`config.mk`:
```
export PLATFORM = ihp-sg13g2
export DESIGN_NAME = pipeline_hazard_ctrl
export DESIGN_NICKNAME = d
export VERILOG_FILES = /design/src/rtl/otter_hazard_pkg.sv /design/src/rtl/hazard_fwd_unit.sv /design/src/rtl/pipeline_hazard_ctrl.sv
export SDC_FILE = /design/constraint.sdc
export NUM_CORES = 1
export LEC_CHECK = 0
export ABC_AREA = 1
export BUFFER_PORTS_ARGS = -buffer_cell sg13g2_buf_2
export CORE_ASPECT_RATIO = 1.2
export CORE_MARGIN = 20
export CORE_UTILIZATION = 40
export DETAILED_ROUTE_END_ITERATION = 16
export PLACE_DENSITY = 0.62
export SLEW_MARGIN = 5
export SYNTH_ARGS = -nofsm -noshare
export SYNTH_HDL_FRONTEND = slang
export SYNTH_SLANG_ARGS = --single-unit
export TNS_END_PERCENT = 50
```
`constraint.sdc`:
```
create_clock -name HZ_CLOCK -period 3.2 [get_ports HZ_CLOCK]
set_clock_uncertainty 0.15 [all_clocks]
set_input_delay 0.16 -clock HZ_CLOCK [delete_from_list [all_inputs] [get_ports HZ_CLOCK]]
set_output_delay 0.16 -clock HZ_CLOCK [all_outputs]
set_load 0.02 [all_outputs]
```
`src/rtl/otter_hazard_pkg.sv`:
```
// Shared types for the pipeline hazard controller: FSM states, forward selects, scoreboard entries.
package otter_hazard_pkg;

  typedef enum logic [1:0] {
    RUN        = 2'd0,
    LOAD_STALL = 2'd1,
    FLUSH      = 2'd2
  } hz_state_e;

  typedef enum logic [1:0] {
    FWD_RF = 2'b00,
    FWD_EX = 2'b01,
    FWD_WB = 2'b10
  } fwd_sel_e;

  typedef struct packed {
    logic [4:0] rd;
    logic       regwrite;
    logic       memread;
  } sb_entry_t;

  // An in-flight writer only matters if it really writes, is not x0, and the operand is really read.
  function automatic logic sb_hit(input sb_entry_t ent, input logic [4:0] rs, input logic used);
    return ent.regwrite && (ent.rd != 5'd0) && (ent.rd == rs) && used;
  endfunction

endpackage

```
`src/rtl/hazard_fwd_unit.sv`:
```
// Per-operand dependency compare against the EXS/MEMS scoreboard; yields a stall request and a forward select.
// Build option HAZARD_FWD_EN: forward from EX/WB; when undefined every dependency requests a stall.
module hazard_fwd_unit
  import otter_hazard_pkg::*;
(
  input  logic [4:0] rs_addr,
  input  logic       rs_used,
  input  sb_entry_t  exs,
  input  sb_entry_t  mems,
  output logic       stall_req,
  output fwd_sel_e   fwd_sel
);

  logic ex_hit;
  logic mem_hit;

  assign ex_hit  = sb_hit(exs, rs_addr, rs_used);
  assign mem_hit = sb_hit(mems, rs_addr, rs_used);

`ifdef HAZARD_FWD_EN
  // Load data is not available from the execute register, so only a load in EX forces a stall.
  assign stall_req = ex_hit && exs.memread;

  always_comb begin
    fwd_sel = FWD_RF;
    if (ex_hit && !exs.memread) begin
      fwd_sel = FWD_EX;
    end else if (mem_hit) begin
      fwd_sel = FWD_WB;
    end
  end
`else
  assign stall_req = ex_hit || mem_hit;
  assign fwd_sel   = FWD_RF;
`endif

endmodule

```
`src/rtl/pipeline_hazard_ctrl.sv`:
```
// Hazard controller: load-use stall, redirect flush, operand forwarding and a saturating stall counter.
// Build option HAZARD_FWD_EN enables forwarding; without it any in-flight dependency stalls.
//
// state      | meaning
// RUN        | normal issue; redirect, stall and forwarding decided from decode + scoreboard
// LOAD_STALL | cycle after a stall; leaves once no stall request remains
// FLUSH      | bubbles after a taken redirect; EX_PCSOURCE ignored until the counter expires
module pipeline_hazard_ctrl
  import otter_hazard_pkg::*;
#(
  parameter int FLUSH_CYCLES = 2,
  parameter int CNT_W        = 16
) (
  input  logic             HZ_CLOCK,
  input  logic             HZ_RESET_N,
  input  logic [4:0]       DEC_RS1_ADDR,
  input  logic [4:0]       DEC_RS2_ADDR,
  input  logic             DEC_RS1_USED,
  input  logic             DEC_RS2_USED,
  input  logic [4:0]       DEC_RD_ADDR,
  input  logic             DEC_REG_WRITE,
  input  logic             DEC_MEM_READ2,
  input  logic [1:0]       EX_PCSOURCE,
  output logic             PC_STALL,
  output logic             DEC_STALL,
  output logic             EX_BUBBLE,
  output logic             FD_FLUSH,
  output logic [1:0]       FWD_A_SEL,
  output logic [1:0]       FWD_B_SEL,
  output logic [1:0]       HZ_STATE,
  output logic [CNT_W-1:0] HZ_STALL_CNT
);

  localparam logic [1:0] FLUSH_LOAD = 2'(FLUSH_CYCLES - 1);

  hz_state_e        state_q;
  hz_state_e        state_d;
  logic [1:0]       flush_cnt_q;
  logic [1:0]       flush_cnt_d;
  sb_entry_t        exs_q;
  sb_entry_t        mems_q;
  sb_entry_t        dec_entry;
  logic [CNT_W-1:0] stall_cnt_q;

  logic     a_stall;
  logic     b_stall;
  fwd_sel_e a_sel;
  fwd_sel_e b_sel;
  logic     stall_req;
  logic     redirect;
  logic     pc_stall;
  logic     ex_bubble;
  logic     fd_flush;
  fwd_sel_e fwd_a;
  fwd_sel_e fwd_b;

  hazard_fwd_unit u_fwd_a (
    .rs_addr   (DEC_RS1_ADDR),
    .rs_used   (DEC_RS1_USED),
    .exs       (exs_q),
    .mems      (mems_q),
    .stall_req (a_stall),
    .fwd_sel   (a_sel)
  );

  hazard_fwd_unit u_fwd_b (
    .rs_addr   (DEC_RS2_ADDR),
    .rs_used   (DEC_RS2_USED),
    .exs       (exs_q),
    .mems      (mems_q),
    .stall_req (b_stall),
    .fwd_sel   (b_sel)
  );

  assign stall_req = a_stall | b_stall;
  assign redirect  = (EX_PCSOURCE != 2'b00);
  assign dec_entry = '{rd: DEC_RD_ADDR, regwrite: DEC_REG_WRITE, memread: DEC_MEM_READ2};

  always_comb begin
    pc_stall    = 1'b0;
    ex_bubble   = 1'b0;
    fd_flush    = 1'b0;
    fwd_a       = FWD_RF;
    fwd_b       = FWD_RF;
    state_d     = state_q;
    flush_cnt_d = flush_cnt_q;
    case (state_q)
      FLUSH: begin
        fd_flush  = 1'b1;
        ex_bubble = 1'b1;
        if (flush_cnt_q == 2'd0) begin
          state_d = RUN;
        end else begin
          flush_cnt_d = flush_cnt_q - 2'd1;
        end
      end
      default: begin
        // Redirect wins over load-use: the dependent instruction is on the wrong path anyway.
        if (redirect) begin
          fd_flush    = 1'b1;
          ex_bubble   = 1'b1;
          state_d     = FLUSH;
          flush_cnt_d = FLUSH_LOAD;
        end else if (stall_req) begin
          pc_stall  = 1'b1;
          ex_bubble = 1'b1;
          state_d   = LOAD_STALL;
        end else begin
          fwd_a   = a_sel;
          fwd_b   = b_sel;
          state_d = RUN;
        end
      end
    endcase
  end

  always_ff @(posedge HZ_CLOCK or negedge HZ_RESET_N) begin
    if (!HZ_RESET_N) begin
      state_q     <= RUN;
      flush_cnt_q <= 2'd0;
      exs_q       <= '0;
      mems_q      <= '0;
      stall_cnt_q <= '0;
    end else begin
      state_q     <= state_d;
      flush_cnt_q <= flush_cnt_d;
      mems_q      <= exs_q;
      if (ex_bubble) begin
        exs_q <= '0;
      end else begin
        exs_q <= dec_entry;
      end
      if (pc_stall && (stall_cnt_q != '1)) begin
        stall_cnt_q <= stall_cnt_q + CNT_W'(1);
      end
    end
  end

  // Combinational outputs would otherwise follow EX_PCSOURCE/decode while reset is held.
  assign PC_STALL     = HZ_RESET_N & pc_stall;
  assign DEC_STALL    = HZ_RESET_N & pc_stall;
  assign EX_BUBBLE    = HZ_RESET_N & ex_bubble;
  assign FD_FLUSH     = HZ_RESET_N & fd_flush;
  assign FWD_A_SEL    = HZ_RESET_N ? fwd_a : FWD_RF;
  assign FWD_B_SEL    = HZ_RESET_N ? fwd_b : FWD_RF;
  assign HZ_STATE     = state_q;
  assign HZ_STALL_CNT = stall_cnt_q;

endmodule
```
# ---- Yosys cells after proc, flatten, opt, wreduce, memory -nomap -nowiden
# Cells that the tools add are included.
dict set report totals {
  reg_bits 32
  out_inout_bits 26
  word_cells 55
}
dict set report op_classes {
  add_sub_neg 2
  reduce_logical 19
  n_bitwise 4
  muxes 15
  n_eq_ne 8
}
# cell n
set ops {}
lappend ops {{$eq 5x5->1} 4}
lappend ops {{$add 16x1->16 const B} 1}
lappend ops {{$ne 16x16->1 const B} 1}
lappend ops {{$mux 2} 6}
lappend ops {{$logic_and 1x1->1} 11}
lappend ops {{$reduce_bool 5->1} 2}
lappend ops {{$mux 1} 8}
lappend ops {{$mux 7} 1}
lappend ops {{$ne 2x2->1 const B} 2}
lappend ops {{$reduce_bool 2->1} 2}
lappend ops {{$and 1x1->1} 3}
lappend ops {{$eq 2x2->1 const B} 1}
lappend ops {{$logic_not 2->1} 1}
lappend ops {{$logic_or 1x1->1} 2}
lappend ops {{$reduce_and 2->1} 1}
lappend ops {{$sub 2x1->2 const B} 1}
lappend ops {{$or 1x1->1} 1}

# ---- Depth between registers and ports, before layout
# Gate-level depths: netlist of run 1.
dict set report depth {
  word_depth 10
  ltp_mapped 11
  depth_no_buf 11
}

# ---- Hierarchy
# From an unflattened synthesis of run 1, not the netlist that was laid out.
dict set report unflattened {
  hier_cells 231
  area_unflattened_um2 3451.0
}
# mod instances seq_area_each_um2 area_per_inst_um2 cells_per_inst
set modules_own_cells {}
lappend modules_own_cells {pipeline_hazard_ctrl 1 1665.6 2754.3 155}
lappend modules_own_cells {hazard_fwd_unit 2 0.0 348.4 38}

# ---- Worst setup path before layout of run 1
# OpenSTA, ideal clock, no wires.
dict set report synth_path {
  path_type {reg-to-reg}
  startpoint {register stall_cnt_q[1] (netlist: HZ_STALL_CNT[1])}
  endpoint {register stall_cnt_q[5] (netlist: HZ_STALL_CNT[5])}
  setup_slack_ns 1.466
  n_path_buf 2
  synth_period_minus_slack_ns 1.734
  stages_incl_launch_ff 12
  t_required_ns 2.930
  setup_ns 0.120
  t_arrival_ns 1.463
  path_cell_list {dfrbpq_1 -> nand3_1 -> nor3_2 -> nand4_1 -> nor2b_2 -> nand3_1 -> nor3_1 -> nand3_1 -> buf_4 -> buf_8 -> nand3_1 -> nand2_1}
}
dict set report synth_between {
  elab_chain_len 2
  elab_cells_between_ends 3
  classes_between {1 x add/sub; 1 x eq/ne; 1 x reduce/logical}
}
# element line
set synth_lines {}
lappend synth_lines {{from (decl)} pipeline_hazard_ctrl.sv:43} ;# logic [CNT_W-1:0] stall_cnt_q;
lappend synth_lines {{from (signal assigned)} pipeline_hazard_ctrl.sv:134} ;# stall_cnt_q <= stall_cnt_q + CNT_W'(1);
lappend synth_lines {{branches (longest 2 deep; another with $add 16x1->16)} -}
# Parallel ways; which one is timed is not known.
# A chain may end at the register's enable or synchronous reset.

# ---- Worst setup path after layout of run 1
# Same ends and word-level chain as after synthesis.

==> flow_summary_export.csv, run 1 <==
group,metric,value,unit
run_status,status,"finished, final reports clean",
detailed_routing,routed_via_density,5.24,
placed_design,io_buffers,43,
floorplanning,io_pins,49,
detailed_routing,routed_wl,5660,um
cts,clk-insertion-delay-late,0.22,ns
cts,clk_pin_slew,0.04,ns
cts,cts_tree,"built",
cts,cts_sinks,32,
floorplanning,taps,0,
detailed_routing,drt_iter0_markers,58,
floorplanning,start_util,42.5,%
global_routing,grt_overflow_total,0,
floorplanning,core_area,7230,um2
critical_path,endpoint_kind,"register",
power,power.leakage,233,nW
timing,clock.fmax,447,MHz
logic_synthesis,syn_inst,195,
detailed_routing,num_vias,1346,
floorplanning,num_rows,24,
timing,drv_fanout,0,
timing,final-setup-viol-count,0,
timing,relSlewSlack,87.4,%
cts,cts_setup_buffers,0,
floorplanning,die_x,120,um
floorplanning,die_area,16300,um2
critical_path,critPathTopFamily,"simple AND/OR/NAND/NOR gates",
logic_synthesis,yosysWarnings,1,
hold_path,hp-class,"in2async",
detailed_routing,route.detailed.drc,0,
logic_synthesis,ys_types,24,
flow_run,drv_cap,0,
global_routing,grt_max_degree,9,
critical_path,cp.arrival,2.19,ns
timing,drv_slew,0,
cells_and_area,num_antenna_cells,0,
critical_path,cpMostUsedCell,"nand3_1",
timing,rsz0062_at_grt,"false",
cells_and_area,final_util,51.2,%
cts,clk_path_buf_depth,2,
critical_path,critPathSlowestCell,"nand3_1",
logic_synthesis,ys_ff_latch,32,
detailed_routing,drt-pass1-iter-count,4,
detailed_routing,antenna_left,0,
critical_path,critPathMaxStageDelay,0.33,ns
logic_synthesis,syn_area,3080,um2
global_routing,groute.usage.overall,5.18,%
global_routing,antenna_found_initial,0,
critical_path,crit_buf_inv,1,
power,power.density,232,nW/um2
critical_path,path_cells,"nand3_1, nor3_2, nand4_1, nor2b_2, nand3_1, nor3_1, nand3_1, buf_2, nand2_2, nand2_1, nand2_1",
timing,min_period,2.24,ns
critical_path,crit_required,3.15,ns
detailed_routing,wire_per_inst,22.0,um
power,ir_drop,991,uV
cells_and_area,area_growth,20.4,%
timing,setup_tns,0,ns
logic_synthesis,synth_seq_area_share,51.0,%
logic_synthesis,synthTopCellsByArea,"dfrbpq_1 51%, nand2_1 9.0%, xor2_1 6.1%",
placed_design,post-place-ws,0.924,ns
logic_synthesis,synth_top_area_share,51.0,%
timing,worst_pin_slew,0.315,ns
global_routing,grt_pass1_vias,1393,
critical_path,critPathMaxFanout,8,
timing,hold_viol,0,
global_routing,grt_pass1_wl,8810,um
logic_synthesis,syn_avg_cell_area,15.8,um2
cts,cts_root_buffer,"buf_4",
cells_and_area,drive_above_1_share,22.2,%
critical_path,critPathLaunchType,"register",
critical_path,worstSetupPathType,"reg2reg",
cts,htreeDepth,3,
placed_design,dpl.hpwl,4540,um
placed_design,place.gp.congestion,0.493,
cells_and_area,layout.nets,282,
floorplanning,die_h,136,um
timing,min_period_over_period,69.8,%
timing,setup_slack,0.965,ns
cts,numCtsBuffers,9,
logic_synthesis,synth_top_cell_by_area,"dfrbpq_1",
[power by group]
group / total, mW / internal (mW) / switching (mW)
clock: 0.195 / 0.103 / 0.0918
combinational: 0.0836 / 0.0417 / 0.0419
sequential: 0.582 / 0.571 / 0.0107
total: 0.860 / 0.716 / 0.144
[state kept, by name (all words and copies together) (netlist names)]
signal / cells
HZ_STALL_CNT: 16
mems_q: 6
flush_cnt_q: 2
exs_q: 6
HZ_STATE: 2
[layer usage]
metal | global-route usage (%) | routed length [um] | vias to the layer above
Metal5 | 0 | 0 | -
Metal4 | 0 | 33 | 0
Metal3 | 7.96 | 2530 | 14
Metal2 | 13.5 | 3100 | 558
Metal1 | - | - | 774
[cells in the mapped netlist]
master,n
buf_4,1
nor2b_1,14
buf_8,1
nor2b_2,1
xnor2_1,11
inv_2,1
tielo,1
nor2_1,15
nor3_2,1
nand3_1,14
a21o_1,1
nand4_1,6
a21oi_1,8
nand2b_1,1
and2_1,1
inv_1,14
buf_1,5
nor3_1,10
nand2_1,38
dfrbpq_1,32
o21ai_1,2
nand2_2,1
xor2_1,13
nand3b_1,3
[layout make-up]
class,count,area (um2)
multi-input cells,140,1340
inverters,15,83.5
flip-flops and latches,32,1570
repair buffers,57,548
tie cells,4,29.0
fillers,448,3530
clock buffers,9,131
[cells by family (layout without fill, tap and decap cells)]
logic type / Yosys count / after routing / share of synthesized area (%)
AOI/OAI and AO/OA: 11 / 11 / 3.36
and+or+nand+nor: 105 / 105 / 29.0
buffers and inverters: 22 / 81 / 5.13
other: 1 / 4 / 0.236
DFF: 32 / 32 / 51.0
xor gates and xnor gates: 24 / 24 / 11.3
[final timing paths]
kind / startpoint / endpoint / slack (ns) / cells after the start
setup / recovery: HZ_STALL_CNT[1] / HZ_STALL_CNT[5] / 0.96 / 11
hold / removal: HZ_RESET_N / mems_q[6] / 0.03 / 1
setup reg to reg: HZ_STALL_CNT[1] / HZ_STALL_CNT[5] / 0.96 / 11
hold reg to reg: exs_q[1] / mems_q[1] / 0.06 / 0
max in group asynchronous: HZ_RESET_N / HZ_STALL_CNT[14] / 2.30 / 3
min in group HZ_CLOCK: exs_q[1] / mems_q[1] / 0.06 / 0
[stage by stage]
stage | cell area, um2 | cells | total power [mW] | hold WS (ns)
finish | 3700 | 257 | 0.860 | 0.0276
global route | 3700 | 257 | 0.895 | 0.0155
CTS | 3700 | 257 | 0.868 | 0.0263
detailed placement | 3470 | 242 | 0.668 | 0.0456
global placement | 3470 | 242 | 0.668 | 0.0464
floorplan | 3100 | 198 | 0.637 | 0.0430
[worst register-to-register path: stages, from the launching register on]
cell and delay (ns):
dfrbpq_1 0.21, nand3_1 0.17, nor3_2 0.18, nand4_1 0.27
nor2b_2 0.09, nand3_1 0.13, nor3_1 0.18, nand3_1 0.33
buf_2 0.21, nand2_2 0.10, nand2_1 0.07, nand2_1 0.04
[layout by cell type (no fill, tap or decap)]
cell type	instances
a21o_1	1
a21oi_1	8
and2_1	1
buf_1	7
buf_2	44
buf_4	9
dfrbpq_1	32
dlygate4sd3_1	6
inv_1	14
inv_2	1
nand2_1	38
nand2_2	1
nand2b_1	1
nand3_1	14
nand3b_1	3
nand4_1	6
nor2_1	15
nor2b_1	14
nor2b_2	1
nor3_1	10
nor3_2	1
o21ai_1	2
tielo	4
xnor2_1	11
xor2_1	13
[repair_timing]
item	4_1_cts	5_1_grt
hold buffers	6	0
gates resized for setup	0	0
hold endpoints to repair	6	0
Note: power is estimated with default switching activity, not from simulation.
==> run 2: changes to the inputs <==
--- a/config.mk
+++ b/config.mk
@@ -11,7 +11,7 @@
 export CORE_MARGIN = 20
 export CORE_UTILIZATION = 40
 export DETAILED_ROUTE_END_ITERATION = 16
-export PLACE_DENSITY = 0.62
+export PLACE_DENSITY = 0.64
 export SLEW_MARGIN = 5
 export SYNTH_ARGS = -nofsm -noshare
 export SYNTH_HDL_FRONTEND = slang
==> constraint.sdc (replaced) <==
create_clock -name HZ_CLOCK -period 1.9 [get_ports HZ_CLOCK]
set_clock_uncertainty 0.15 [all_clocks]
set_input_delay 0.095 -clock HZ_CLOCK [delete_from_list [all_inputs] [get_ports HZ_CLOCK]]
set_output_delay 0.095 -clock HZ_CLOCK [all_outputs]
set_load 0.02 [all_outputs]
==> run 2 against run 1 <==
Sequential share of layout area fell by 0.83 points. Routed wire length fell by 0.72%. Setup slack got worse by 0.80 ns. Critical path depth did not move. Non-clock buffer count rose by 8. Die area did not move. Highest routed layer unchanged. Register-to-register slack got worse by 0.80 ns. Combinational power rose by 72%. Sequential power rose by 69%. Global-route usage fell by 0.090 points. Design area rose by 2.0%.
==> flow_summary_export.csv, run 2 (synthesis gave the netlist of run 1 again) <==
group,metric,value,unit
power,power.total,1.44,mW
timing,rsz0062_at_grt,"false",
global_routing,grt_pass1_wl,8680,um
global_routing,grt-busiest-layer,"Metal2",
global_routing,grt_overflow_total,0,
detailed_routing,dr_wl_metal3,2360,um
cells_and_area,num_antenna_cells,0,
global_routing,groute.usage.overall,5.09,%
power,ir_drop,2790,uV
cells_and_area,drive_above_1_share,21.9,%
detailed_routing,route.detailed.drc,0,
critical_path,critPathMaxFanout,5,
placed_design,place.gp.congestion,0.504,
placed_design,post-place-ws,0.151,ns
detailed_routing,dr_wl_metal4,21,um
cells_and_area,layout_commonest_cell,"buf_2",
critical_path,critPathLaunchType,"register",
floorplanning,die_area,16300,um2
cts,htreeDepth,3,
floorplanning,die_x,120,um
run_status,status,"finished, final reports clean",
floorplanning,start_util,42.5,%
timing,hold_viol,0,
global_routing,grt_pass1_vias,1415,
floorplanning,die_h,136,um
detailed_routing,drt-pass1-iter-count,4,
cells_and_area,layout.nets,290,
cts,cts_sinks,32,
timing,min_period,1.73,ns
global_routing,use_metal2,13.5,%
cts,cts_tree,"built",
critical_path,endpoint_kind,"register",
cts,cts_root_buffer,"buf_4",
timing,setup_tns,0,ns
timing,drv_fanout,0,
timing,worst_pin_slew,0.271,ns
detailed_routing,num_vias,1354,
floorplanning,num_rows,24,
detailed_routing,wire_per_inst,21.2,um
floorplanning,io_pins,49,
placed_design,dpl.hpwl,4610,um
cells_and_area,register_area,1570,um2
cts,clk_pin_slew,0.04,ns
global_routing,grtUsagemetal4,0,%
flow_run,drv_cap,0,
placed_design,io_buffers,43,
cells_and_area,area_growth,22.8,%
floorplanning,taps,0,
detailed_routing,drt_iter0_markers,65,
global_routing,use_metal3,7.63,%
critical_path,worstSetupPathType,"reg2reg",
global_routing,grt_max_degree,9,
cts,clk-insertion-delay-late,0.22,ns
global_routing,antenna_found_initial,0,
detailed_routing,routed_via_density,5.11,
timing,drv_slew,0,
detailed_routing,routed_wl,5620,um
timing,setup_slack,0.168,ns
cts,clk_path_buf_depth,2,
timing,relSlewSlack,89.2,%
timing,final-setup-viol-count,0,
power,power.density,382,nW/um2
timing,min_period_over_period,91.2,%
critical_path,crit_required,1.86,ns
detailed_routing,wl_metal2,3240,um
cells_and_area,largest_reg_flops,16,
cts,numCtsBuffers,9,
power,power.leakage,229,nW
cells_and_area,multi_input_area,1350,um2
timing,clock.fmax,577,MHz
detailed_routing,antenna_left,0,
hold_path,hp-class,"in2reg",
floorplanning,core_area,7230,um2
critical_path,cp.arrival,1.69,ns
cells_and_area,fill_cells,447,
cells_and_area,most-common-layout-cells,"44 x buf_2, 38 x nand2_1, 32 x dfrbpq_1",
==> run 2: cell types whose count changed in the layout (fill, tap and decap cells not counted), sizes merged <==
cell         change
buf              +7
dlygate4sd3      +1
==> run 2: where the power goes <==
part	internal, mW	switching [mW]	total (mW)
clock	0.173	0.145	0.317
sequential	0.963	0.0187	0.981
combinational	0.0716	0.0720	0.144
==> run 2: timing repair <==
item,CTS,global route
hold buffers,7,0
resized for setup,0,1
setup buffers,0,1
endpoints found under the setup margin,0,8
hold endpoints to repair,7,0
==> run 2: worst max-delay path, stage by stage, from the launching register on <==
cell and delay (ns):
dfrbpq_1 0.22, nand3_1 0.13, nor3_2 0.10, nand4_1 0.15, buf_1 0.10, buf_1 0.08, nor3_1 0.13, nand4_1 0.15
nor2_1 0.15, nand3_1 0.13, nor2_1 0.08, nor2_1 0.04
==> run 2: stage by stage <==
step	hold slack [ns]	cells	cell area (um2)	utilization, %
CTS	0.0219	264	3760	52.0
global placement	0.0457	248	3520	48.6
detailed placement	0.0467	248	3520	48.6
global route	0.0417	265	3780	52.2
floorplan	0.0351	198	3100	-
finish	0.0381	265	3780	52.2
==> run 2: cell type report <==
cell class                 instances  share of cell area, %
multi-input combinational        140                   35.8
timing repair buffer              65                   16.3
sequential                        32                   41.5
inverter                          15                   2.21
tie                                4                  0.769
clock buffer                       9                   3.46
==> run 2: worst paths after layout <==
kind | startpoint | cells past startpoint | end | slack [ns]
min in group asynchronous | HZ_RESET_N | 2 | HZ_STALL_CNT[15] | 0.27
max in group asynchronous | HZ_RESET_N | 4 | mems_q[5] | 0.86
hold reg to reg | exs_q[1] | 0 | mems_q[1] | 0.06
setup / recovery | HZ_STALL_CNT[1] | 11 | HZ_STALL_CNT[14] | 0.17
setup reg to reg | HZ_STALL_CNT[1] | 11 | HZ_STALL_CNT[14] | 0.17
hold / removal | EX_PCSOURCE[1] | 4 | HZ_STATE[1] | 0.04
==> run 2: per-layer routing <==
| layer | part of all wire [%] | up-vias |
|---|---|---|
| Metal5 | 0 | - |
| Metal1 | - | 790 |
| Metal3 | 42 | 2 |
| Metal4 | 0.37 | 0 |
| Metal2 | 58 | 562 |
